--- src/rtl/uart_pkg.sv ---
// Shared UART definitions: FSM state encoding, default bit period and
// parity-mode constants. The receiver uses this package too.
package uart_pkg;

  // 50 MHz system clock at 115200 baud
  localparam int CLK_DIV_DEFAULT = 434;

  localparam logic PARITY_MODE_EVEN = 1'b0;
  localparam logic PARITY_MODE_ODD  = 1'b1;

  typedef enum logic [2:0] {
    IDLE,
    START,
    DATA,
    PARITY,
    STOP
  } uart_state_t;

  // Parity over one byte; odd mode inverts the plain XOR
  function automatic logic parity_of(input logic [7:0] data, input logic mode);
    return (^data) ^ mode;
  endfunction

endpackage

--- src/rtl/uart_baud_tick.sv ---
// Bit-period timer: while en is high, tick pulses on the last cycle of every
// CLK_DIV-cycle period. Dropping en restarts the period from the top.
module uart_baud_tick
  import uart_pkg::*;
#(
  parameter int CLK_DIV = CLK_DIV_DEFAULT
) (
  input  logic clk,
  input  logic rst,
  input  logic en,
  output logic tick
);

  localparam logic [15:0] RELOAD = 16'(CLK_DIV - 1);

  logic [15:0] cnt;

  // Down-counter from CLK_DIV-1 to 0, reloaded at zero or while disabled
  always_ff @(posedge clk) begin
    if (rst || !en) begin
      cnt <= RELOAD;
    end else if (cnt == 16'd0) begin
      cnt <= RELOAD;
    end else begin
      cnt <= cnt - 16'd1;
    end
  end

  assign tick = en && (cnt == 16'd0);

endmodule

--- src/rtl/uart_tx.sv ---
// UART transmitter: one-entry holding register in front of a start/data/
// parity/stop serializer. A byte held while a frame is on the line starts
// on the cycle right after the final stop cycle.
module uart_tx
  import uart_pkg::*;
#(
  parameter int CLK_DIV    = CLK_DIV_DEFAULT,
  parameter int PARITY_EN  = 0,
  parameter int PARITY_ODD = 0,
  parameter int STOP_BITS  = 1
) (
  input  logic       clk,
  input  logic       rst,
  input  logic [7:0] tx_data,
  input  logic       tx_valid,
  output logic       tx_ready,
  output logic       tx_busy,
  output logic       tx_done,
  output logic       uart_txd
);

  localparam logic       PAR_MODE  = (PARITY_ODD != 0) ? PARITY_MODE_ODD : PARITY_MODE_EVEN;
  localparam logic [2:0] LAST_STOP = 3'(STOP_BITS - 1);

  uart_state_t state;
  logic [7:0]  hold_data;
  logic [7:0]  shift;
  logic [2:0]  bit_cnt;
  logic        hold_full;
  logic        up;
  logic        par;
  logic        txd;
  logic        tick;
  logic        accept;
  logic        stop_end;
  logic        load;

  uart_baud_tick #(
    .CLK_DIV(CLK_DIV)
  ) baud (
    .clk (clk),
    .rst (rst),
    .en  (state != IDLE),
    .tick(tick)
  );

  // ready is held low through reset and rises the cycle after it releases
  assign tx_ready = up && !hold_full;
  assign accept   = tx_valid && tx_ready;
  assign tx_busy  = (state != IDLE) || hold_full;
  assign uart_txd = txd;

  // Last cycle of the last stop bit
  assign stop_end = (state == STOP) && tick && (bit_cnt == LAST_STOP);
  assign tx_done  = stop_end;

  // Move the held byte into the serializer: from idle, or straight out of stop
  assign load = hold_full && ((state == IDLE) || stop_end);

  // Frame sequencer, holding register and registered line driver
  always_ff @(posedge clk) begin
    if (rst) begin
      state     <= IDLE;
      txd       <= 1'b1;
      hold_full <= 1'b0;
      up        <= 1'b0;
      bit_cnt   <= 3'd0;
    end else begin
      up <= 1'b1;

      // tx_ready is low whenever the register is full, so an accept can
      // never collide with the transfer below
      if (accept) begin
        hold_data <= tx_data;
        hold_full <= 1'b1;
      end

      case (state)
        IDLE: ;
        START: begin
          if (tick) begin
            state   <= DATA;
            txd     <= shift[0];
            bit_cnt <= 3'd0;
          end
        end
        DATA: begin
          if (tick) begin
            if (bit_cnt == 3'd7) begin
              if (PARITY_EN != 0) begin
                state <= PARITY;
                txd   <= par;
              end else begin
                state <= STOP;
                txd   <= 1'b1;
              end
              bit_cnt <= 3'd0;
            end else begin
              bit_cnt <= bit_cnt + 3'd1;
              shift   <= shift >> 1;
              txd     <= shift[1];
            end
          end
        end
        PARITY: begin
          if (tick) begin
            state   <= STOP;
            txd     <= 1'b1;
            bit_cnt <= 3'd0;
          end
        end
        STOP: begin
          if (tick) begin
            if (bit_cnt == LAST_STOP) begin
              state   <= IDLE;
              bit_cnt <= 3'd0;
            end else begin
              bit_cnt <= bit_cnt + 3'd1;
            end
          end
        end
        default: begin
          state <= IDLE;
          txd   <= 1'b1;
        end
      endcase

      // Start bit goes out on the same edge the byte leaves the holding register
      if (load) begin
        state     <= START;
        txd       <= 1'b0;
        shift     <= hold_data;
        par       <= parity_of(hold_data, PAR_MODE);
        hold_full <= 1'b0;
      end
    end
  end

endmodule
--- config.mk ---
export PLATFORM = asap7
export DESIGN_NAME = uart_tx
export DESIGN_NICKNAME = d
export VERILOG_FILES = /design/src/rtl/uart_pkg.sv /design/src/rtl/uart_baud_tick.sv /design/src/rtl/uart_tx.sv
export SDC_FILE = /design/constraint.sdc
export NUM_CORES = 1
export LEC_CHECK = 0
export BUFFER_PORTS_ARGS = -buffer_cell BUFx2_ASAP7_75t_R
export CORE_MARGIN = 1
export CORE_UTILIZATION = 56
export CORNER = BC
export CTS_BUF_LIST = BUFx16f_ASAP7_75t_R
export CTS_CLUSTER_SIZE = 20
export DETAILED_ROUTE_END_ITERATION = 12
export GPL_TIMING_DRIVEN = 1
export PLACE_DENSITY_LB_ADDON = 0.12
export SETUP_SLACK_MARGIN = 5.0
export SLEW_MARGIN = 20
export SYNTH_ARGS = -nofsm -noshare
export SYNTH_HDL_FRONTEND = slang
export SYNTH_SLANG_ARGS = --single-unit
--- constraint.sdc ---
# times in ps, capacitances in fF
create_clock -name clk -period 470 [get_ports clk]
set_input_delay 23.5 -clock clk [delete_from_list [all_inputs] [get_ports clk]]
set_output_delay 23.5 -clock clk [all_outputs]
set_load 5 [all_outputs]
==> results of run 1 <==
## routing by layer
metal	share of wire [%]	wire length, um
M6	0	0
M5	4.1	17
M4	6.7	28
M2	42	176
M3	47	196
M7	0	0
## Yosys cell counts, types with 2 or more instances
master / number / area [um2]
DFFHQNx1: 41 / 12.0
AOI21x1: 15 / 1.75
NAND2x1: 15 / 1.31
OA21x2: 14 / 1.43
AND3x1: 11 / 0.962
AND2x2: 10 / 0.875
AND4x1: 10 / 1.02
INVx1: 10 / 0.437
NOR2x1: 9 / 0.787
AO21x1: 8 / 0.700
AO32x1: 8 / 0.933
BUFx2: 8 / 0.583
XNOR2x2: 8 / 1.28
AND5x1: 6 / 0.700
OAI21x1: 5 / 0.583
OR3x1: 5 / 0.437
AND5x2: 2 / 0.583
AO22x1: 2 / 0.262
AOI211x1: 2 / 0.350
OR2x2: 2 / 0.175
XOR2x2: 2 / 0.321
## metrics by stage
stage | instances | util, % | power, mW
2_1_floorplan | 198 | - | 0.210
3_3_place_gp | 252 | 62.8 | 0.215
3_5_place_dp | 252 | 62.8 | 0.216
4_1_cts | 260 | 66.6 | 0.370
5_1_grt | 260 | 66.6 | 0.377
6_report | 260 | 66.6 | 0.369
## cells by family (layout without fill, tap and decap cells)
| group | after synthesis | in the layout | share of synthesized area (%) |
|---|---|---|---|
| DFF | 41 | 41 | 42.6 |
| xor gates and xnor gates | 10 | 10 | 5.71 |
| AOI/OAI and AO/OA | 55 | 55 | 21.9 |
| and+or+nand+nor | 72 | 72 | 25.3 |
| buffers and inverters | 20 | 32 | 4.47 |
## layout make-up
| cell class | count | area share [%] |
|---|---|---|
| clock buffer | 5 | 5.08 |
| tap | 50 | 4.62 |
| sequential | 41 | 37.9 |
| clock inverter | 3 | 0.693 |
| inverter | 10 | 1.39 |
| timing repair buffer | 14 | 3.23 |
| multi-input combinational | 137 | 47.1 |
## flip-flops by register name, indices dropped and copies added, names as in the netlist
name / cells
bit_cnt: 3
hold_full: 1
baud.cnt: 16
shift: 8
state: 3
hold_data: 8
up: 1
uart_txd: 1
## power breakdown
| group | internal [mW] | total (mW) | leakage, nW | switching (mW) |
|---|---|---|---|---|
| clock network | 0.100 | 0.157 | 1.78 | 0.0566 |
| logic | 0.0206 | 0.0396 | 11.3 | 0.0190 |
| registers | 0.160 | 0.173 | 6.13 | 0.0128 |
## worst max-delay path by stage
stage	start	endpoint	slack, ps	cells after the start
global route	baud.cnt[0]	tx_done	219	4
detailed placement	baud.cnt[0]	shift[7]	237	5
finish	baud.cnt[0]	tx_done	223	4
global placement	baud.cnt[0]	shift[7]	243	5
floorplan	baud.cnt[0]	shift[7]	263	6
CTS	baud.cnt[0]	tx_done	224	4
## worst max-delay path: stages, from the launching register on
cell and delay [ps]:
DFFHQNx1 51, AND5x2 40, AND5x2 44, AND5x1 33
BUFx2 21
==> impl_metrics.toml, run 1 <==
[run_status]
outcome = "finished clean"

[timing]
hold_viol = 0
final_max_slew_viol_count = 0
worst_pin_slew_ps = 67.9
setup_violations = 0
clock.fmax_mhz = 4050
hold_ws_ps = 6.50
skew_ps = 3.24
rsz0062_at_grt = "no"
layout_setup_ws_ps = 223
timing.setup.tns_ps = 0
timing.final.crit_period_ps = 247
relSlewSlack_pct = 78.8
fin_crit_sh_pct = 52.5

[finish]
layout-drive-gt1-share_pct = 28.1
nFillCells = 211
regArea_um2 = 12.0
finalInstanceArea_um2 = 31.6
n_antenna_cell = 0
multiInputGateArea_um2 = 14.9
final_common_cell = "DFFHQNx1"
syn2layout_area_growth_pct = 12.4
finalNetCount = 220
mostFrequentLayoutCells = "DFFHQNx1 (41), NAND2x1 (15), AOI21x1 (15), OA21x2 (14), BUFx2 (14)"

[global_route]
grt_overflow = 0
use_m4_pct = 2.64
grt_pass1_vias = 1685
grt_pass1_wl_um = 732
grt_max_degree = 17
use_m2_pct = 16.5
busiest_layer = "M2"
grt_use_total_pct = 7.06
use_m3_pct = 12.9

[route]
dr_total_vias = 1801
drt_first_pass_iters = 3
drc = 0
wl_per_cell_um = 1.61
wirelength_um = 419
drtIter0Drc = 49
ant_nets = 0
via_per_inst = 6.93

[synth]
yosysSeqAreaShare_pct = 42.6
syn-cell-area_um2 = 28.1
yosysWarnings = 1
synth_cell_type_count = 26
syn_avg_cell_area_um2 = 0.142
ys_ff_latch = 41
syn_nets = 209
ys.flop_type = "DFFHQNx1"
syn-instance-count = 198
ys_async_sr_fraction_pct = 0

[worst_setup_path]
r2r_cells = 5
critPathArrivalTime_ps = 223
crit_required_ps = 447
reg2reg_from = "baud.cnt[0]"
critical_path.max_fanout = 10
r2r-end = "shift[7]"
crit_type = "register to output port"
startpoint_type = "register"
reg2reg_slack_ps = 239
endpoint_kind = "output port"

[clock_tree]
clk_latency_ps = 33
cts-root-buf = "BUFx16f"
cts_tree = "done"
path_clk_slew_ps = 9
clockBufferDepth = 2
h-tree-depth = 2
ctsResizeCount = 0
clock-sinks = 41
cts_setup_buffers = 0
ctsHoldBuffers = 0
cts_inserted_buffers = 5

[worst_hold_path]
hold_path.class = "input port to register"
worstHoldStart = "tx_data[0]"
holdPathEnd = "hold_data[0]"
holdPathStages = 2

[run]
drv_cap = 0

[die]
die_h_um = 9.08
num_io_pins = 15
die-area_um2 = 82.5
start_util_pct = 59.3
rows = 25
die_w_um = 9.08
coreArea_um2 = 47.4

[power]
p_per_area_nw_per_um2 = 11700
p_leak_nw = 19.2
ir_drop_uv = 3790

[placed_design]
post-place-ws_ps = 237
place_congestion = 0.530
post_dp_cell_area_um2 = 29.7
portBuffers = 14
dp_hpwl_um = 309
No activity file was read; power rests on OpenSTA's default activity.
==> inputs of run 2 (changes only) <==
--- a/config.mk
+++ b/config.mk
@@ -7,7 +7,7 @@
 export LEC_CHECK = 0
 export BUFFER_PORTS_ARGS = -buffer_cell BUFx2_ASAP7_75t_R
 export CORE_MARGIN = 1
-export CORE_UTILIZATION = 56
+export CORE_UTILIZATION = 54
 export CORNER = BC
 export CTS_BUF_LIST = BUFx16f_ASAP7_75t_R
 export CTS_CLUSTER_SIZE = 20
==> constraint.sdc (replaced) <==
# times in ps, capacitances in fF
create_clock -name clk -period 200 [get_ports clk]
set_input_delay 10 -clock clk [delete_from_list [all_inputs] [get_ports clk]]
set_output_delay 10 -clock clk [all_outputs]
set_load 5 [all_outputs]
==> run 2 against run 1 <==
Utilization rose by 4.9 points. Worst setup slack got worse by 220 ps. Total power rose by 140%. Sequential power rose by 130%. First-iteration DRC count fell by 45%. Largest cell class unchanged. Largest power group unchanged.
==> impl_metrics.toml, run 2 (synthesized netlist as in run 1, its figures left out) <==
[timing]
clock.fmax_mhz = 5040
rsz0062_at_grt = "yes"
hold_ws_ps = 4.30
hold_viol = 0
relSlewSlack_pct = 77.3
timing.final.crit_period_ps = 198
setup_violations = 0
layout_setup_ws_ps = 1.61
fin_crit_sh_pct = 99.2
worst_pin_slew_ps = 72.6
final_max_slew_viol_count = 0
skew_ps = 2.54

[worst_setup_path]
startpoint_type = "register"
endpoint_kind = "output port"
critPathArrivalTime_ps = 188
reg2reg_slack_ps = 3
critical_path.max_fanout = 4
crit_type = "register to output port"
crit_required_ps = 190

[finish]
layout-drive-gt1-share_pct = 43.7
final_common_cell = "DFFHQNx1"
n_antenna_cell = 0
finish.utilization_pct = 71.5
mostFrequentLayoutCells = "DFFHQNx1 (40), BUFx3 (31), BUFx2 (22), NAND2x1 (15), AOI21x1 (15)"
reg_top3 = "baud.cnt x16, hold_data x8, shift x8"
top_register = "baud.cnt"
nFillCells = 220
syn2layout_area_growth_pct = 28.5
largest_reg_flops = 16
multiInputGateArea_um2 = 15.6
finalInstanceArea_um2 = 36.1
finalNetCount = 262
regArea_um2 = 12.0

[power]
p_leak_nw = 24.6
clkPwrFrac_pct = 41.5
switching_share_pct = 23.6
power_frac_seq_pct = 46.7
ir_drop_uv = 9810
combPwrFrac_pct = 11.9
p_per_area_nw_per_um2 = 24100
power.internal_uw = 665
power.switching_uw = 205

[die]
coreArea_um2 = 50.4
rows = 26
num_io_pins = 15
die-area_um2 = 84.8
die_w_um = 9.21
die_h_um = 9.21
start_util_pct = 55.7

[clock_tree]
clockBufferDepth = 2
cts-root-buf = "BUFx16f"
cts_tree = "done"
cts_inserted_buffers = 5
path_clk_slew_ps = 10
h-tree-depth = 2
clock-sinks = 41
clk_latency_ps = 32

[route]
via_per_inst = 6.61
ant_nets = 0
wirelength_um = 492
drc = 0
dr_total_vias = 2010
drtIter0Drc = 27
drt_first_pass_iters = 3
wl_per_cell_um = 1.62

[global_route]
grt_pass1_vias = 1970
grt_pass1_wl_um = 833
grt_overflow = 0
grt_max_degree = 17
grt_use_total_pct = 7.32

[placed_design]
portBuffers = 14
post-place-ws_ps = 0.238
post_dp_cell_area_um2 = 32.5
place_congestion = 0.529
dp_hpwl_um = 353

[run_status]
outcome = "finished clean"

[run]
drv_cap = 0

[worst_hold_path]
hold_path.class = "input port to register"
## run 2: layout make-up
type | count | share of cell area [%]
Clock inverter | 3 | 0.485
Tap cell | 52 | 4.20
Clock buffer | 5 | 4.45
Inverter | 10 | 1.21
Timing Repair Buffer | 56 | 13.2
Multi-Input combinational cell | 137 | 43.3
Sequential cell | 41 | 33.2
## run 2: per-layer routing
metal | routed length, um | GRT usage, % | share of wire (%)
M3 | 268 | 16.7 | 54
M7 | 0 | 0 | 0
M2 | 184 | 14.8 | 37
M6 | 0 | 0 | 0
M4 | 30 | 2.09 | 6.1
M5 | 9 | 1.39 | 1.8
## run 2: power by group through the flow
| stage | Clock (mW) | Combinational [mW] | Sequential, mW |
|---|---|---|---|
| 3_5_place_dp | 0 | 0.0979 | 0.414 |
| 3_3_place_gp | 0 | 0.0968 | 0.413 |
| 4_1_cts | 0.362 | 0.102 | 0.407 |
| 6_report | 0.361 | 0.103 | 0.406 |
| 5_1_grt | 0.369 | 0.109 | 0.408 |
| 2_1_floorplan | 0 | 0.0833 | 0.411 |
## run 2: worst paths after layout
path	from	to	cells after the start
worst max-delay path	baud.cnt[11]	tx_done	4
worst min-delay path	tx_data[3]	hold_data[3]	3
worst max register to register	baud.cnt[3]	bit_cnt[1]	6
worst min register to register	shift[5]	shift[5]	1
## run 2: critical path, cell delays in order, from the launching register on
cell	delay [ps]
DFFHQNx1	40
AND5x2	34
AND5x2	32
AND5x1	31
BUFx3	18
## run 2: through the flow
step / power (mW) / setup TNS (ps) / std cells
4_1_cts: 0.871 / 0 / 300
3_5_place_dp: 0.512 / 0 / 279
3_3_place_gp: 0.510 / 0 / 279
2_1_floorplan: 0.495 / 0 / 198
5_1_grt: 0.886 / -7.53 / 304
6_report: 0.870 / 0 / 304
## run 2: repair_timing
action / CTS / global route
setup buffers: 4 / 4
gates resized for setup: 2 / 5
pin swaps: 3 / 6
endpoints found under the setup margin: 9 / 17
hold buffers: 9 / 0
endpoints found under the hold margin: 10 / 0
==> inputs of run 3 (changes only) <==
--- a/config.mk
+++ b/config.mk
@@ -7,7 +7,7 @@
 export LEC_CHECK = 0
 export BUFFER_PORTS_ARGS = -buffer_cell BUFx2_ASAP7_75t_R
 export CORE_MARGIN = 1
-export CORE_UTILIZATION = 54
+export CORE_UTILIZATION = 56
 export CORNER = BC
 export CTS_BUF_LIST = BUFx16f_ASAP7_75t_R
 export CTS_CLUSTER_SIZE = 20
==> constraint.sdc (replaced) <==
# times in ps, capacitances in fF
create_clock -name clk -period 215 [get_ports clk]
set_input_delay 10.75 -clock clk [delete_from_list [all_inputs] [get_ports clk]]
set_output_delay 10.75 -clock clk [all_outputs]
set_load 5 [all_outputs]
==> run 3 against run 2 <==
Sequential power shrank 6.7%. Utilization grew 1.0 points. Worst setup slack gained 8.7 ps. Critical path type unchanged.
==> impl_metrics.toml, run 3 (synthesized netlist as in run 1, its figures left out) <==
[run_status]
outcome = "finished clean"

[clock_tree]
cts_inserted_buffers = 5
cts-root-buf = "BUFx16f"
h-tree-depth = 2
ctsResizeCount = 0
cts_tree = "done"
path_clk_slew_ps = 9
clock-sinks = 41
clk_latency_ps = 32
clockBufferDepth = 2

[route]
m2Wirelength_um = 183
drt_first_pass_iters = 4
dr_total_vias = 1929
drc = 0
wirelength_um = 481
m4WireLength_um = 36
drtIter0Drc = 25
dr_wl_m3_um = 251
ant_nets = 0
wl_per_cell_um = 1.66
via_per_inst = 6.65

[worst_setup_path]
crit_top_cell = "AND5x1"
crit_slowest_cell = "DFFHQNx1"
startpoint_type = "register"
critical_path.max_fanout = 4
path_delay_family = "simple AND/OR/NAND/NOR gates"
path_buf_inv = 1
critPathArrivalTime_ps = 194
worstPathCellList = "AND5x1, AND5x2, AND5x1, BUFx2"
reg2reg_slack_ps = 15
crit_required_ps = 204
max_stage_delay_ps = 42
endpoint_kind = "output port"
crit_type = "register to output port"

[finish]
n_antenna_cell = 0
largest_reg_flops = 16
mostFrequentLayoutCells = "DFFHQNx1 (41), BUFx2 (23), BUFx3 (20), NAND2x1 (15), AOI21x1 (15)"
finalNetCount = 250
layout-drive-gt1-share_pct = 37.5
syn2layout_area_growth_pct = 22.5
finalInstanceArea_um2 = 34.4
final_common_cell = "DFFHQNx1"
reg_top3 = "baud.cnt x16, hold_data x8, shift x8"
top_register = "baud.cnt"
finish.utilization_pct = 72.6

[die]
start_util_pct = 59.3
rows = 25
die_h_um = 9.08
coreArea_um2 = 47.4
die-area_um2 = 82.5
die_w_um = 9.08
num_io_pins = 15

[power]
ir_drop_uv = 6760
p_per_area_nw_per_um2 = 25000
p_leak_nw = 22.8
power_uw = 860

[placed_design]
portBuffers = 14
place_congestion = 0.547
post_dp_cell_area_um2 = 31.3
dp_hpwl_um = 352

[timing]
rsz0062_at_grt = "no"
hold_viol = 0
final_max_slew_viol_count = 0
timing.setup.tns_ps = 0
relSlewSlack_pct = 77.5
setup_violations = 0
timing.final.crit_period_ps = 205
fin_crit_sh_pct = 95.2
hold_ws_ps = 6.46
skew_ps = 2.37
worst_pin_slew_ps = 71.9
clock.fmax_mhz = 4890

[global_route]
grt_pass1_wl_um = 819
grt_pass1_vias = 1865
grt_use_total_pct = 7.79
grt_max_degree = 17
grt_overflow = 0

[run]
drv_cap = 0

[worst_hold_path]
hold_path.class = "input port to register"
-- run 3: changes by cell type in the layout (fill, tap and decap cells not counted), sizes merged --
cell and change:
BUF -11, INV -1
-- run 3: worst min-delay path: stages --
cell and delay [ps]:
BUFx2 10, BUFx2 12, OA21x2 16
-- run 3: cell type report --
| type | count | area [um2] |
|---|---|---|
| inverters | 10 | 0.437 |
| flip-flops and latches | 41 | 12.0 |
| multi-input cells | 137 | 14.9 |
| fillers | 224 | 13.0 |
| repair buffers | 44 | 3.57 |
| clock inverters | 2 | 0.175 |
| well taps | 50 | 1.46 |
| clock buffers | 6 | 1.92 |
-- run 3: repair_timing --
action                                  4_1_cts  5_1_grt
setup buffers                                 3        0
hold buffers                                  9        0
endpoints found under the hold margin        10        0
endpoints found under the setup margin        1        0
-- run 3: stage by stage --
| stage | worst slack (ps) | cells |
|---|---|---|
| final | 10.4 | 290 |
| after floorplan | 7.52 | 198 |
| after CTS | 10.8 | 290 |
| after global placement | 15.6 | 270 |
| after detailed placement | 12.3 | 270 |
| after global routing | 7.12 | 290 |
-- run 3: worst paths after layout --
path	start	cells past startpoint	to
setup reg to reg	baud.cnt[11]	7	shift[2]
hold / removal	tx_data[7]	3	hold_data[7]
hold reg to reg	shift[5]	1	shift[5]
setup / recovery	baud.cnt[11]	4	tx_done
-- run 3: metal layers --
| layer | up-vias | track usage, % | share of wire [%] |
|---|---|---|---|
| M1 | 795 | - | - |
| M2 | 1027 | 16.6 | 38 |
| M3 | 91 | 17.0 | 52 |
| M4 | 16 | 2.28 | 7.5 |
| M5 | 0 | 1.57 | 1.9 |
| M6 | 0 | 0 | 0 |
| M7 | - | 0 | 0 |
-- run 3: report_power, final --
part | total, mW | internal [mW] | switching (mW)
Sequential | 0.379 | 0.351 | 0.0287
Combinational | 0.0937 | 0.0491 | 0.0446
Clock | 0.387 | 0.259 | 0.128
Total | 0.860 | 0.659 | 0.201
